### src/rtl/demux_pkg.sv
// Shared constants and slot state encoding for the 1-to-4 stream demultiplexer.
// The optional per-channel transfer counters are enabled with DEMUX_CNT_EN.
package demux_pkg;

    localparam int NUM_OUT = 4;
    localparam int SEL_W   = 2;

    typedef enum logic {
        SLOT_EMPTY = 1'b0,
        SLOT_FULL  = 1'b1
    } slot_state_e;

    // One-hot decode of a channel select; bit i set when sel == i.
    function automatic logic [NUM_OUT-1:0] sel_to_onehot(input logic [SEL_W-1:0] sel);
        logic [NUM_OUT-1:0] onehot;
        onehot = '0;
        onehot[sel] = 1'b1;
        return onehot;
    endfunction

endpackage

### src/rtl/demux_out_slot.sv
// One-entry valid/ready holding slot for one demux output channel.
// With DEMUX_CNT_EN defined it also keeps a saturating count of completed drains.
module demux_out_slot
    import demux_pkg::*;
#(
    parameter int DATA_W = 8
`ifdef DEMUX_CNT_EN
    , parameter int CNT_W = 16
`endif
) (
    input  logic              clk,
    input  logic              rst,
    input  logic              load_i,
    input  logic [DATA_W-1:0] load_data_i,
    input  logic              drain_ready_i,
    output logic              slot_ready_o,
    output logic              out_valid_o,
    output logic [DATA_W-1:0] out_data_o
`ifdef DEMUX_CNT_EN
    , output logic [CNT_W-1:0] out_cnt_o
`endif
);

    slot_state_e       state_q, state_d;
    logic [DATA_W-1:0] data_q, data_d;

    always_ff @(posedge clk) begin
        if (rst) begin
            state_q <= SLOT_EMPTY;
            data_q  <= '0;
        end else begin
            state_q <= state_d;
            data_q  <= data_d;
        end
    end

    // A simultaneous drain and load keeps the slot FULL with the new word.
    always_comb begin
        state_d = state_q;
        data_d  = data_q;
        case (state_q)
            SLOT_EMPTY: begin
                if (load_i) begin
                    state_d = SLOT_FULL;
                end
            end
            SLOT_FULL: begin
                if (drain_ready_i && !load_i) begin
                    state_d = SLOT_EMPTY;
                end
            end
            default: state_d = SLOT_EMPTY;
        endcase
        if (load_i) begin
            data_d = load_data_i;
        end
    end

    always_comb begin
        out_valid_o  = (state_q == SLOT_FULL);
        out_data_o   = data_q;
        slot_ready_o = (state_q == SLOT_EMPTY) || drain_ready_i;
    end

`ifdef DEMUX_CNT_EN
    localparam logic [CNT_W-1:0] CNT_MAX = {CNT_W{1'b1}};

    logic             drain;
    logic [CNT_W-1:0] cnt_q, cnt_d;

    assign drain = (state_q == SLOT_FULL) && drain_ready_i;

    always_comb begin
        cnt_d = cnt_q;
        if (drain && (cnt_q != CNT_MAX)) begin
            cnt_d = cnt_q + 1'b1;
        end
    end

    always_ff @(posedge clk) begin
        if (rst) begin
            cnt_q <= '0;
        end else begin
            cnt_q <= cnt_d;
        end
    end

    assign out_cnt_o = cnt_q;
`endif

endmodule

### src/rtl/demux1to4_stream.sv
// Registered 1-to-4 stream demultiplexer: routes each accepted word to the slot chosen by in_sel.
// Defining DEMUX_CNT_EN adds out_cnt with per-channel saturating transfer counters.
module demux1to4_stream
    import demux_pkg::*;
#(
    parameter int DATA_W = 8
`ifdef DEMUX_CNT_EN
    , parameter int CNT_W = 16
`endif
) (
    input  logic                        clk,
    input  logic                        rst,
    input  logic                        in_valid,
    input  logic [DATA_W-1:0]           in_data,
    input  logic [SEL_W-1:0]            in_sel,
    output logic                        in_ready,
    output logic [NUM_OUT-1:0]          out_valid,
    output logic [NUM_OUT*DATA_W-1:0]   out_data,
    input  logic [NUM_OUT-1:0]          out_ready
`ifdef DEMUX_CNT_EN
    , output logic [NUM_OUT*CNT_W-1:0]  out_cnt
`endif
);

    logic [NUM_OUT-1:0] sel_onehot;
    logic [NUM_OUT-1:0] slot_ready;
    logic [NUM_OUT-1:0] slot_load;
    logic               accept;

    // Readiness depends only on the selected slot, so a stalled lane never blocks the others.
    always_comb begin
        sel_onehot = sel_to_onehot(in_sel);
        in_ready   = slot_ready[in_sel];
        accept     = in_valid && in_ready;
    end

    generate
        for (genvar gi = 0; gi < NUM_OUT; gi++) begin : g_slot
            assign slot_load[gi] = accept && sel_onehot[gi];

            demux_out_slot #(
                .DATA_W (DATA_W)
`ifdef DEMUX_CNT_EN
                , .CNT_W (CNT_W)
`endif
            ) u_slot (
                .clk           (clk),
                .rst           (rst),
                .load_i        (slot_load[gi]),
                .load_data_i   (in_data),
                .drain_ready_i (out_ready[gi]),
                .slot_ready_o  (slot_ready[gi]),
                .out_valid_o   (out_valid[gi]),
                .out_data_o    (out_data[gi*DATA_W +: DATA_W])
`ifdef DEMUX_CNT_EN
                , .out_cnt_o   (out_cnt[gi*CNT_W +: CNT_W])
`endif
            );
        end
    endgenerate

endmodule

### config.mk
export PLATFORM = ihp-sg13g2
export DESIGN_NAME = demux1to4_stream
export DESIGN_NICKNAME = d
export VERILOG_FILES = /design/src/rtl/demux_pkg.sv /design/src/rtl/demux_out_slot.sv /design/src/rtl/demux1to4_stream.sv
export SDC_FILE = /design/constraint.sdc
export NUM_CORES = 1
export LEC_CHECK = 0
export BUFFER_PORTS_ARGS = -buffer_cell sg13g2_buf_2
export CAP_MARGIN = 20
export CORE_ASPECT_RATIO = 1.5
export CORE_UTILIZATION = 52
export DETAILED_ROUTE_END_ITERATION = 8
export PLACE_DENSITY = 0.91
export REMOVE_ABC_BUFFERS = 1
export SLEW_MARGIN = 30
export SYNTH_ARGS = -nofsm -noshare
export SYNTH_HDL_FRONTEND = slang
export SYNTH_SLANG_ARGS = --single-unit
export TNS_END_PERCENT = 20
### constraint.sdc
create_clock -name clk -period 1.3 [get_ports clk]
set_clock_uncertainty 0.15 [all_clocks]
set_input_delay 0.13 -clock clk [delete_from_list [all_inputs] [get_ports clk]]
set_output_delay 0.13 -clock clk [all_outputs]
set_load 0.01 [all_outputs]
==> results of run 1 <==
==> routing by layer <==
metal / GRT usage / up-vias / wire length, microns
Metal1: - / 670 / -
Metal2: 0.200 / 498 / 3440
Metal3: 0.0840 / 18 / 2030
Metal4: 0.00284 / 0 / 101
Metal5: 0 / - / 0
==> synthesized netlist by cell type (all sizes together) <==
master,count,share of area
nand4,1,0.0036
dfrbpq,36,0.58
mux4,1,0.013
nand2b,4,0.012
nand2,1,0.0036
mux2,32,0.19
nand3,1,0.0030
nor2b,43,0.13
buf,12,0.035
a21oi,3,0.0090
nand3b,1,0.0042
nor3,1,0.0054
o21ai,1,0.0030
tiehi,1,0.0024
==> worst max path at each step <==
stage | slack [ps] | endpoint | cells past startpoint | startpoint
6_report | 60 | in_ready | 5 | out_ready[0]
5_1_grt | 10 | in_ready | 5 | out_ready[0]
4_1_cts | 40 | in_ready | 5 | out_ready[0]
3_5_place_dp | 200 | g_slot[3].u_slot.out_data_o[7] | 5 | out_ready[3]
3_3_place_gp | 230 | g_slot[3].u_slot.out_data_o[2] | 5 | out_ready[3]
2_1_floorplan | 140 | g_slot[3].u_slot.out_data_o[0] | 3 | g_slot[3].u_slot.out_valid_o
==> critical path, stage by stage <==
cell           delay [ps]
dlygate4sd3_1         360
buf_2                  70
nand2b_2              120
mux4_1                190
buf_2                  90
==> timing repair <==
action                                 CTS  global route
endpoints found under the hold margin    3             0
hold buffers                             5             0
setup buffers                            0             0
resized for setup                        0             2
setup endpoints to repair                0             2
==> logic make-up after synthesis <==
| group | Yosys count | share of synthesized area |
|---|---|---|
| other | 1 | 0.00240 |
| buffers and inverters | 12 | 0.0355 |
| AO/OA/AOI/OAI | 4 | 0.0120 |
| flip-flops | 36 | 0.584 |
| multiplexers | 33 | 0.205 |
| AND/OR/NAND/NOR | 52 | 0.161 |
==> registers in the layout, summed over array words and instances, names as in the netlist <==
| name | cells |
|---|---|
| g_slot.u_slot.out_valid_o | 4 |
| g_slot.u_slot.out_data_o | 32 |
==> metrics by stage <==
stage / util / total power, mW / setup slack (ps) / area (sq um)
after floorplan: - / 1.66 / 142 / 3170
after CTS: 0.712 / 2.26 / 42.7 / 4000
after global routing: 0.711 / 2.33 / 12.4 / 4000
after global placement: 0.669 / 1.74 / 227 / 3760
final: 0.711 / 2.25 / 58.3 / 4000
after detailed placement: 0.671 / 1.74 / 196 / 3770
==> power by group <==
group | switching (mW) | internal [mW]
Clock | 0.258 | 0.263
Combinational | 0.0800 | 0.0988
Sequential | 0.0106 | 1.54
==> final cells by class <==
type / instances / area, sq um
fillers: 277 / 1620
multi-input cells: 89 / 1150
tie cells: 36 / 261
clock buffers: 9 / 131
repair buffers: 72 / 666
clock inverters: 4 / 21.8
flip-flops and latches: 36 / 1760
==> reports/qor.csv, run 1 <==
metric,value,unit
num_vias,1186,
drt_wl_total,5.58,mm
holdPathEnd,g_slot[3].u_slot.out_valid_o,
layout_common_cells,"buf_2 (55), nor2b_1 (43), dfrbpq_1 (36), tiehi (36), mux2_1 (32)",
drv_cap,0,
status,finished clean,
fmax,805,MHz
synth_warnings,1,
dp_hpwl,4.35,mm
drv_fanout,0,
clock_path_buffers,2,
cts_tree,done,
num_rows,24,
grt_pass1_vias,1305,
initial_utilization,0.537,
wl_per_cell,22.7,microns
cts-buffers-inserted,9,
clock_latency,220,ps
start_kind,input port,
drc_errors,0,
grt.overflow.total,0,
die_area,12500,sq um
crit_fanout,3,
setup_tns,0,ps
dp_cells,229,
min_path_type,input port to flip-flop,
power_leakage,121,nW
hold-worst-slack,11.1,ps
rrSetupSlack,220,ps
grt_max_degree,9,
syn_area,3020,sq um
r2r_cells,4,
synth_cells,138,
viasPerCell,4.82,
grt_pass1_wl,8.60,mm
yosys_register_bits,36,
end_kind,output port,
finalNetCount,261,
hold_violations,0,
grt_util_all_layers,0.0674,
core,5620,sq um
clk_pin_slew_worst_paths,40,ps
syn_to_final_growth,32.3,%
rr_endpoint,g_slot[3].u_slot.out_data_o[7],
gp_congestion,0.547,
tightest_slew,223,ps
finalCritPeriodShare,0.955,
min_path_cells,3,
p_per_area,564,nW/um^2
avgSynthCellArea,21.9,sq um
finalNonFillerCells,246,
antenna_found_initial,0,
drive_gt1_frac,0.280,
ys_types,16,
clk_root_buffer_cell,buf_4,
min_from,in_sel[0],
io_pins,54,
antenna_cells,0,
port_buffers,53,
setup.worst_path.class,input port to output port,
slew_viol_final,0,
yosysSeqAreaShare,0.584,
die_h,128,microns
required,1020,ps
irDropWorstVdd,3.36,mV
drtPass1Iterations,4,
rsz0062_at_grt,no,
cts_num_sinks,36,
slew-limit-headroom,0.911,
first_iter_violations,38,
min_period,1240,ps
die_w,97.2,microns
taps,0,
antenna_left,0,
finalSetupViolCount,0,
rr_startpoint,g_slot[3].u_slot.out_valid_o,
htree_num_levels,3,
final_common_cell,buf_2,
worstPathArrival,960,ps
(Power assumes the default switching activity.)
==> run 2: changes to the inputs <==
--- a/config.mk
+++ b/config.mk
@@ -5,10 +5,11 @@
 export SDC_FILE = /design/constraint.sdc
 export NUM_CORES = 1
 export LEC_CHECK = 0
+export ABC_AREA = 1
 export BUFFER_PORTS_ARGS = -buffer_cell sg13g2_buf_2
 export CAP_MARGIN = 20
 export CORE_ASPECT_RATIO = 1.5
-export CORE_UTILIZATION = 52
+export CORE_UTILIZATION = 54
 export DETAILED_ROUTE_END_ITERATION = 8
 export PLACE_DENSITY = 0.91
 export REMOVE_ABC_BUFFERS = 1
==> run 2 against run 1 <==
Effect of this change: sequential share of layout area down 6.1 points; critical path type is now flip-flop to flip-flop; fmax is 0.90% higher; sequential power is essentially flat; largest power group unchanged.
==> reports/qor.csv, run 2 <==
metric,value,unit
status,finished clean,
slew_viol_final,0,
holdPathEnd,g_slot[3].u_slot.out_valid_o,
finalNetCount,360,
synth_top_area_frac,0.484,
hold-worst-slack,7.47,ps
min_path_cells,4,
drv_fanout,0,
power_frac_comb,0.123,
antenna_found_initial,0,
crit_fanout,7,
clk_pin_slew_worst_paths,40,ps
cts_tree,done,
hold_violations,0,
taps,0,
required,1250,ps
grt_pass1_wl,11.2,mm
rr_startpoint,g_slot[1].u_slot.out_valid_o,
grt_util_metal2,0.220,
drv_cap,0,
port_buffers,53,
p_per_area,513,nW/um^2
dp_hpwl,5.60,mm
yosys_register_bits,36,
irDropWorstVdd,5.92,mV
syn_to_final_growth,27.3,%
cts_num_sinks,36,
drc_errors,0,
sequentialPowerShare,0.661,
gp_congestion,0.498,
synthTopCellsByArea,"dfrbpq_1 (48%), nand2b_2 (11%), nand4_1 (9.6%)",
post-route-util,0.708,
clkPwrFrac,0.217,
antenna_cells,0,
power_leakage,148,nW
synth_cells,230,
slew-limit-headroom,0.940,
clk_root_buffer_cell,buf_4,
num_rows,26,
largest_reg_flops,32,
finalSetupViolCount,0,
p_int,1.96,mW
tightest_slew,151,ps
setup.worst_path.class,flip-flop to flip-flop,
r2r_cells,10,
worstPathArrival,1180,ps
viasPerCell,5.22,
wl_per_cell,20.4,microns
drtPass1Iterations,4,
num_vias,1800,
synth_warnings,1,
die_area,13800,sq um
initial_utilization,0.556,
p_sw,417,uW
finalInstanceArea,4640,sq um
drive_gt1_frac,0.330,
syn_area,3640,sq um
avgSynthCellArea,15.8,sq um
io_pins,54,
dpl_cell_area,4380,sq um
synth_common_cells,"dfrbpq_1 (36), nand2_1 (32), nand4_1 (32), nor2b_1 (32), nand2b_2 (28)",
cts-buffers-inserted,9,
fmax,813,MHz
min_path_type,input port to flip-flop,
core,6560,sq um
setup_ws,69.4,ps
rr_endpoint,g_slot[1].u_slot.out_data_o[3],
p_sw_frac,0.175,
end_kind,flip-flop,
layout_common_cells,"buf_2 (58), dfrbpq_1 (36), tiehi (36)",
grt_pass1_vias,1763,
htree_num_levels,3,
grt_util_all_layers,0.0751,
min_period,1230,ps
first_iter_violations,199,
ys_types,19,
min_from,out_ready[3],
final_common_cell,buf_2,
yosys.area.top_type,dfrbpq_1,
yosysSeqAreaShare,0.484,
grt.overflow.total,0,
use_metal4,0.00370,
clock_latency,210,ps
antenna_left,0,
top_usage_layer,Metal2,
clock_path_buffers,2,
place_ws,45.6,ps
synth_ff_type,dfrbpq_1,
drt_wl_total,7.04,mm
rrSetupSlack,70,ps
grt_max_degree,9,
setup_tns,0,ps
die_h,136,microns
start_kind,flip-flop,
die_w,102,microns
finalCritPeriodShare,0.947,
yosysMostFrequentCell,dfrbpq_1,
use_metal3,0.0974,
run 2: area by class of cell:
| class | count | area (sq um) |
|---|---|---|
| fillers | 317 | 1920 |
| flip-flops and latches | 36 | 1760 |
| multi-input cells | 151 | 1550 |
| repair buffers | 86 | 780 |
| tie cells | 36 | 261 |
| inverters | 23 | 132 |
| clock buffers | 9 | 131 |
| clock inverters | 4 | 21.8 |
run 2: how the worst max path moves through the flow:
stage	start	end	slack (ps)	cells after the start
detailed placement	in_sel[0]	g_slot[2].u_slot.out_data_o[3]	50	10
finish	g_slot[1].u_slot.out_valid_o	g_slot[1].u_slot.out_data_o[3]	70	10
floorplan	g_slot[3].u_slot.out_valid_o	g_slot[0].u_slot.out_data_o[2]	-140	8
global route	g_slot[1].u_slot.out_valid_o	in_ready	-20	7
CTS	g_slot[3].u_slot.out_valid_o	g_slot[3].u_slot.out_valid_o	20	8
global placement	in_sel[0]	g_slot[2].u_slot.out_data_o[3]	100	10
run 2: power groups by stage:
stage / registers, mW / logic (mW) / clock network [mW]
final: 1.57 / 0.292 / 0.515
after global routing: 1.57 / 0.323 / 0.571
after CTS: 1.57 / 0.286 / 0.529
after detailed placement: 1.59 / 0.279 / 0
after global placement: 1.59 / 0.273 / 0
after floorplan: 1.60 / 0.156 / 0
run 2: cells by family after synthesis:
family / share of synthesized area
compound gates: 0.00996
simple gates: 0.414
buf+inv: 0.0896
other cells: 0.00199
flops: 0.484
run 2: timing repair:
action,CTS,global route
endpoints found under the setup margin,0,16
endpoints found under the hold margin,4,0
setup buffers,0,4
hold buffers,5,0
gates resized for setup,0,5
run 2: metal layers:
metal	up-vias	routed length [microns]
Metal1	952	-
Metal2	778	3840
Metal3	70	2660
Metal4	0	534
Metal5	-	0
run 2: worst max-delay path, cell delays in order (launching register included):
cell and delay, ps:
dfrbpq_1 190, inv_1 40, nor2_2 100, nor2_2 50, nor2_2 50, nand2_2 80, buf_1 110, nand3_1 80
buf_4 130, nand2b_2 50, nor2b_1 80
run 2: stage by stage:
stage / power, mW / std cells
final: 2.38 / 345
after global routing: 2.47 / 345
after global placement: 1.86 / 324
after CTS: 2.39 / 342
after detailed placement: 1.87 / 324
after floorplan: 1.75 / 246
==> run 3: changes to the inputs <==
--- a/config.mk
+++ b/config.mk
@@ -12,6 +12,7 @@
 export CORE_UTILIZATION = 54
 export DETAILED_ROUTE_END_ITERATION = 8
 export PLACE_DENSITY = 0.91
+export RECOVER_POWER = 50
 export REMOVE_ABC_BUFFERS = 1
 export SLEW_MARGIN = 30
 export SYNTH_ARGS = -nofsm -noshare
==> run 3 against run 2 <==
Effect of this change: core utilization down 0.97 points; clock power hardly changed; count of clock-buffer cells in the layout unchanged; critical path type unchanged; largest power group unchanged; highest routed layer unchanged.
==> reports/qor.csv, run 3 (synthesis gave the netlist of run 2 again) <==
metric,value,unit
syn_to_final_growth,25.6,%
tightest_slew,153,ps
finalNonFillerCells,345,
layout_common_cells,"buf_1 (57), dfrbpq_1 (36), tiehi (36)",
clk_pin_slew_worst_paths,40,ps
slew-limit-headroom,0.939,
num_rows,26,
antenna_left,0,
irDropWorstVdd,6.76,mV
antenna_cells,0,
status,finished clean,
cts-buffers-inserted,9,
finalCritPeriodShare,0.947,
cts_num_sinks,36,
largest_reg_flops,32,
drv_fanout,0,
grt_max_degree,9,
min_period,1230,ps
grt_util_all_layers,0.0751,
drt_wl_total,7.02,mm
initial_utilization,0.556,
first_iter_violations,184,
start_kind,flip-flop,
slew_viol_final,0,
dp_cells,324,
min_path_type,input port to flip-flop,
dp_hpwl,5.60,mm
grt.overflow.total,0,
end_kind,flip-flop,
htree_num_levels,3,
die_h,136,microns
taps,0,
clk_root_buffer_cell,buf_4,
clock_path_buffers,2,
setup.worst_path.class,flip-flop to flip-flop,
num_vias,1806,
clock_latency,220,ps
cts_tree,done,
io_pins,54,
power_leakage,147,nW
final_common_cell,buf_1,
port_buffers,53,
crit_fanout,7,
wl_per_cell,20.3,microns
critPathTopFamily,simple AND/OR/NAND/NOR gates,
crit_chain,"inv_1, nor2_2, nor2_2, nor2_2, nand2_2, buf_1, nand3_1, buf_4, nand2b_2, nor2b_1",
fmax,813,MHz
crit_top_cell,nor2_2,
drive_gt1_frac,0.229,
required,1250,ps
drtPass1Iterations,4,
core,6560,sq um
p_per_area,518,nW/um^2
p_total,2.37,mW
dpl_cell_area,4380,sq um
gp_congestion,0.498,
finalInstanceArea,4580,sq um
die_area,13800,sq um
viasPerCell,5.23,
finalSetupViolCount,0,
drc_errors,0,
path_buf_inv,3,
worstPathArrival,1180,ps
drv_cap,0,
finalNetCount,360,
antenna_found_initial,0,
cp_slowest_stage_delay,190,ps
grt_pass1_wl,11.2,mm
critPathSlowestCell,dfrbpq_1,
grt_pass1_vias,1763,
hold_violations,0,
die_w,102,microns
run 3: changes by cell type in the layout (fill, tap and decap cells not counted):
cell / change
buf_1: +35
buf_2: -35
run 3: what timing repair did:
action                     in CTS  in global routing
gates resized for setup         0                  5
hold buffers                    5                  0
hold endpoints to repair        4                  0
setup endpoints to repair       0                 16
setup buffers                   0                  4
run 3: through the flow:
| step | util | worst slack, ps | TNS (ps) | hold WS [ps] |
|---|---|---|---|---|
| floorplan | - | -135 | -3470 | 32.7 |
| global placement | 0.668 | 96.0 | 0 | 139 |
| detailed placement | 0.668 | 45.6 | 0 | 143 |
| CTS | 0.703 | 25.0 | 0 | 19.3 |
| global route | 0.698 | -24.8 | -165 | 5.80 |
| finish | 0.698 | 69.5 | 0 | 2.88 |
run 3: power breakdown:
| part | switching [mW] | internal, mW |
|---|---|---|
| Clock | 0.254 | 0.263 |
| Sequential | 0.0132 | 1.56 |
| Combinational | 0.151 | 0.133 |
run 3: tightest hold or removal path: stages:
cell,delay (ps)
buf_2,60
nor2_2,40
inv_1,40
a21oi_1,70
run 3: layout make-up:
class                           instances  area (sq um)
Fill cell                             336          1980
Clock buffer                            9           131
Clock inverter                          4          21.8
Inverter                               23           132
Sequential cell                        36          1760
Multi-Input combinational cell        151          1550
Timing Repair Buffer                   86           717
Tie cell                               36           261
run 3: path summary, 6_finish.rpt:
check,from,end,slack [ps],cells after the start
worst min-delay path,out_ready[3],g_slot[3].u_slot.out_valid_o,3,4
worst max register to register,g_slot[1].u_slot.out_valid_o,g_slot[1].u_slot.out_data_o[3],70,10
worst min register to register,g_slot[2].u_slot.out_data_o[3],g_slot[2].u_slot.out_data_o[3],200,2
worst max-delay path,g_slot[1].u_slot.out_valid_o,g_slot[1].u_slot.out_data_o[3],70,10
run 3: per-layer routing:
layer,GRT usage,up-vias,part of all wire,routed length [microns]
Metal5,0,-,0,0
Metal4,0.00370,0,0.073,510
Metal2,0.220,787,0.54,3820
Metal1,-,953,-,-
Metal3,0.0974,66,0.38,2690
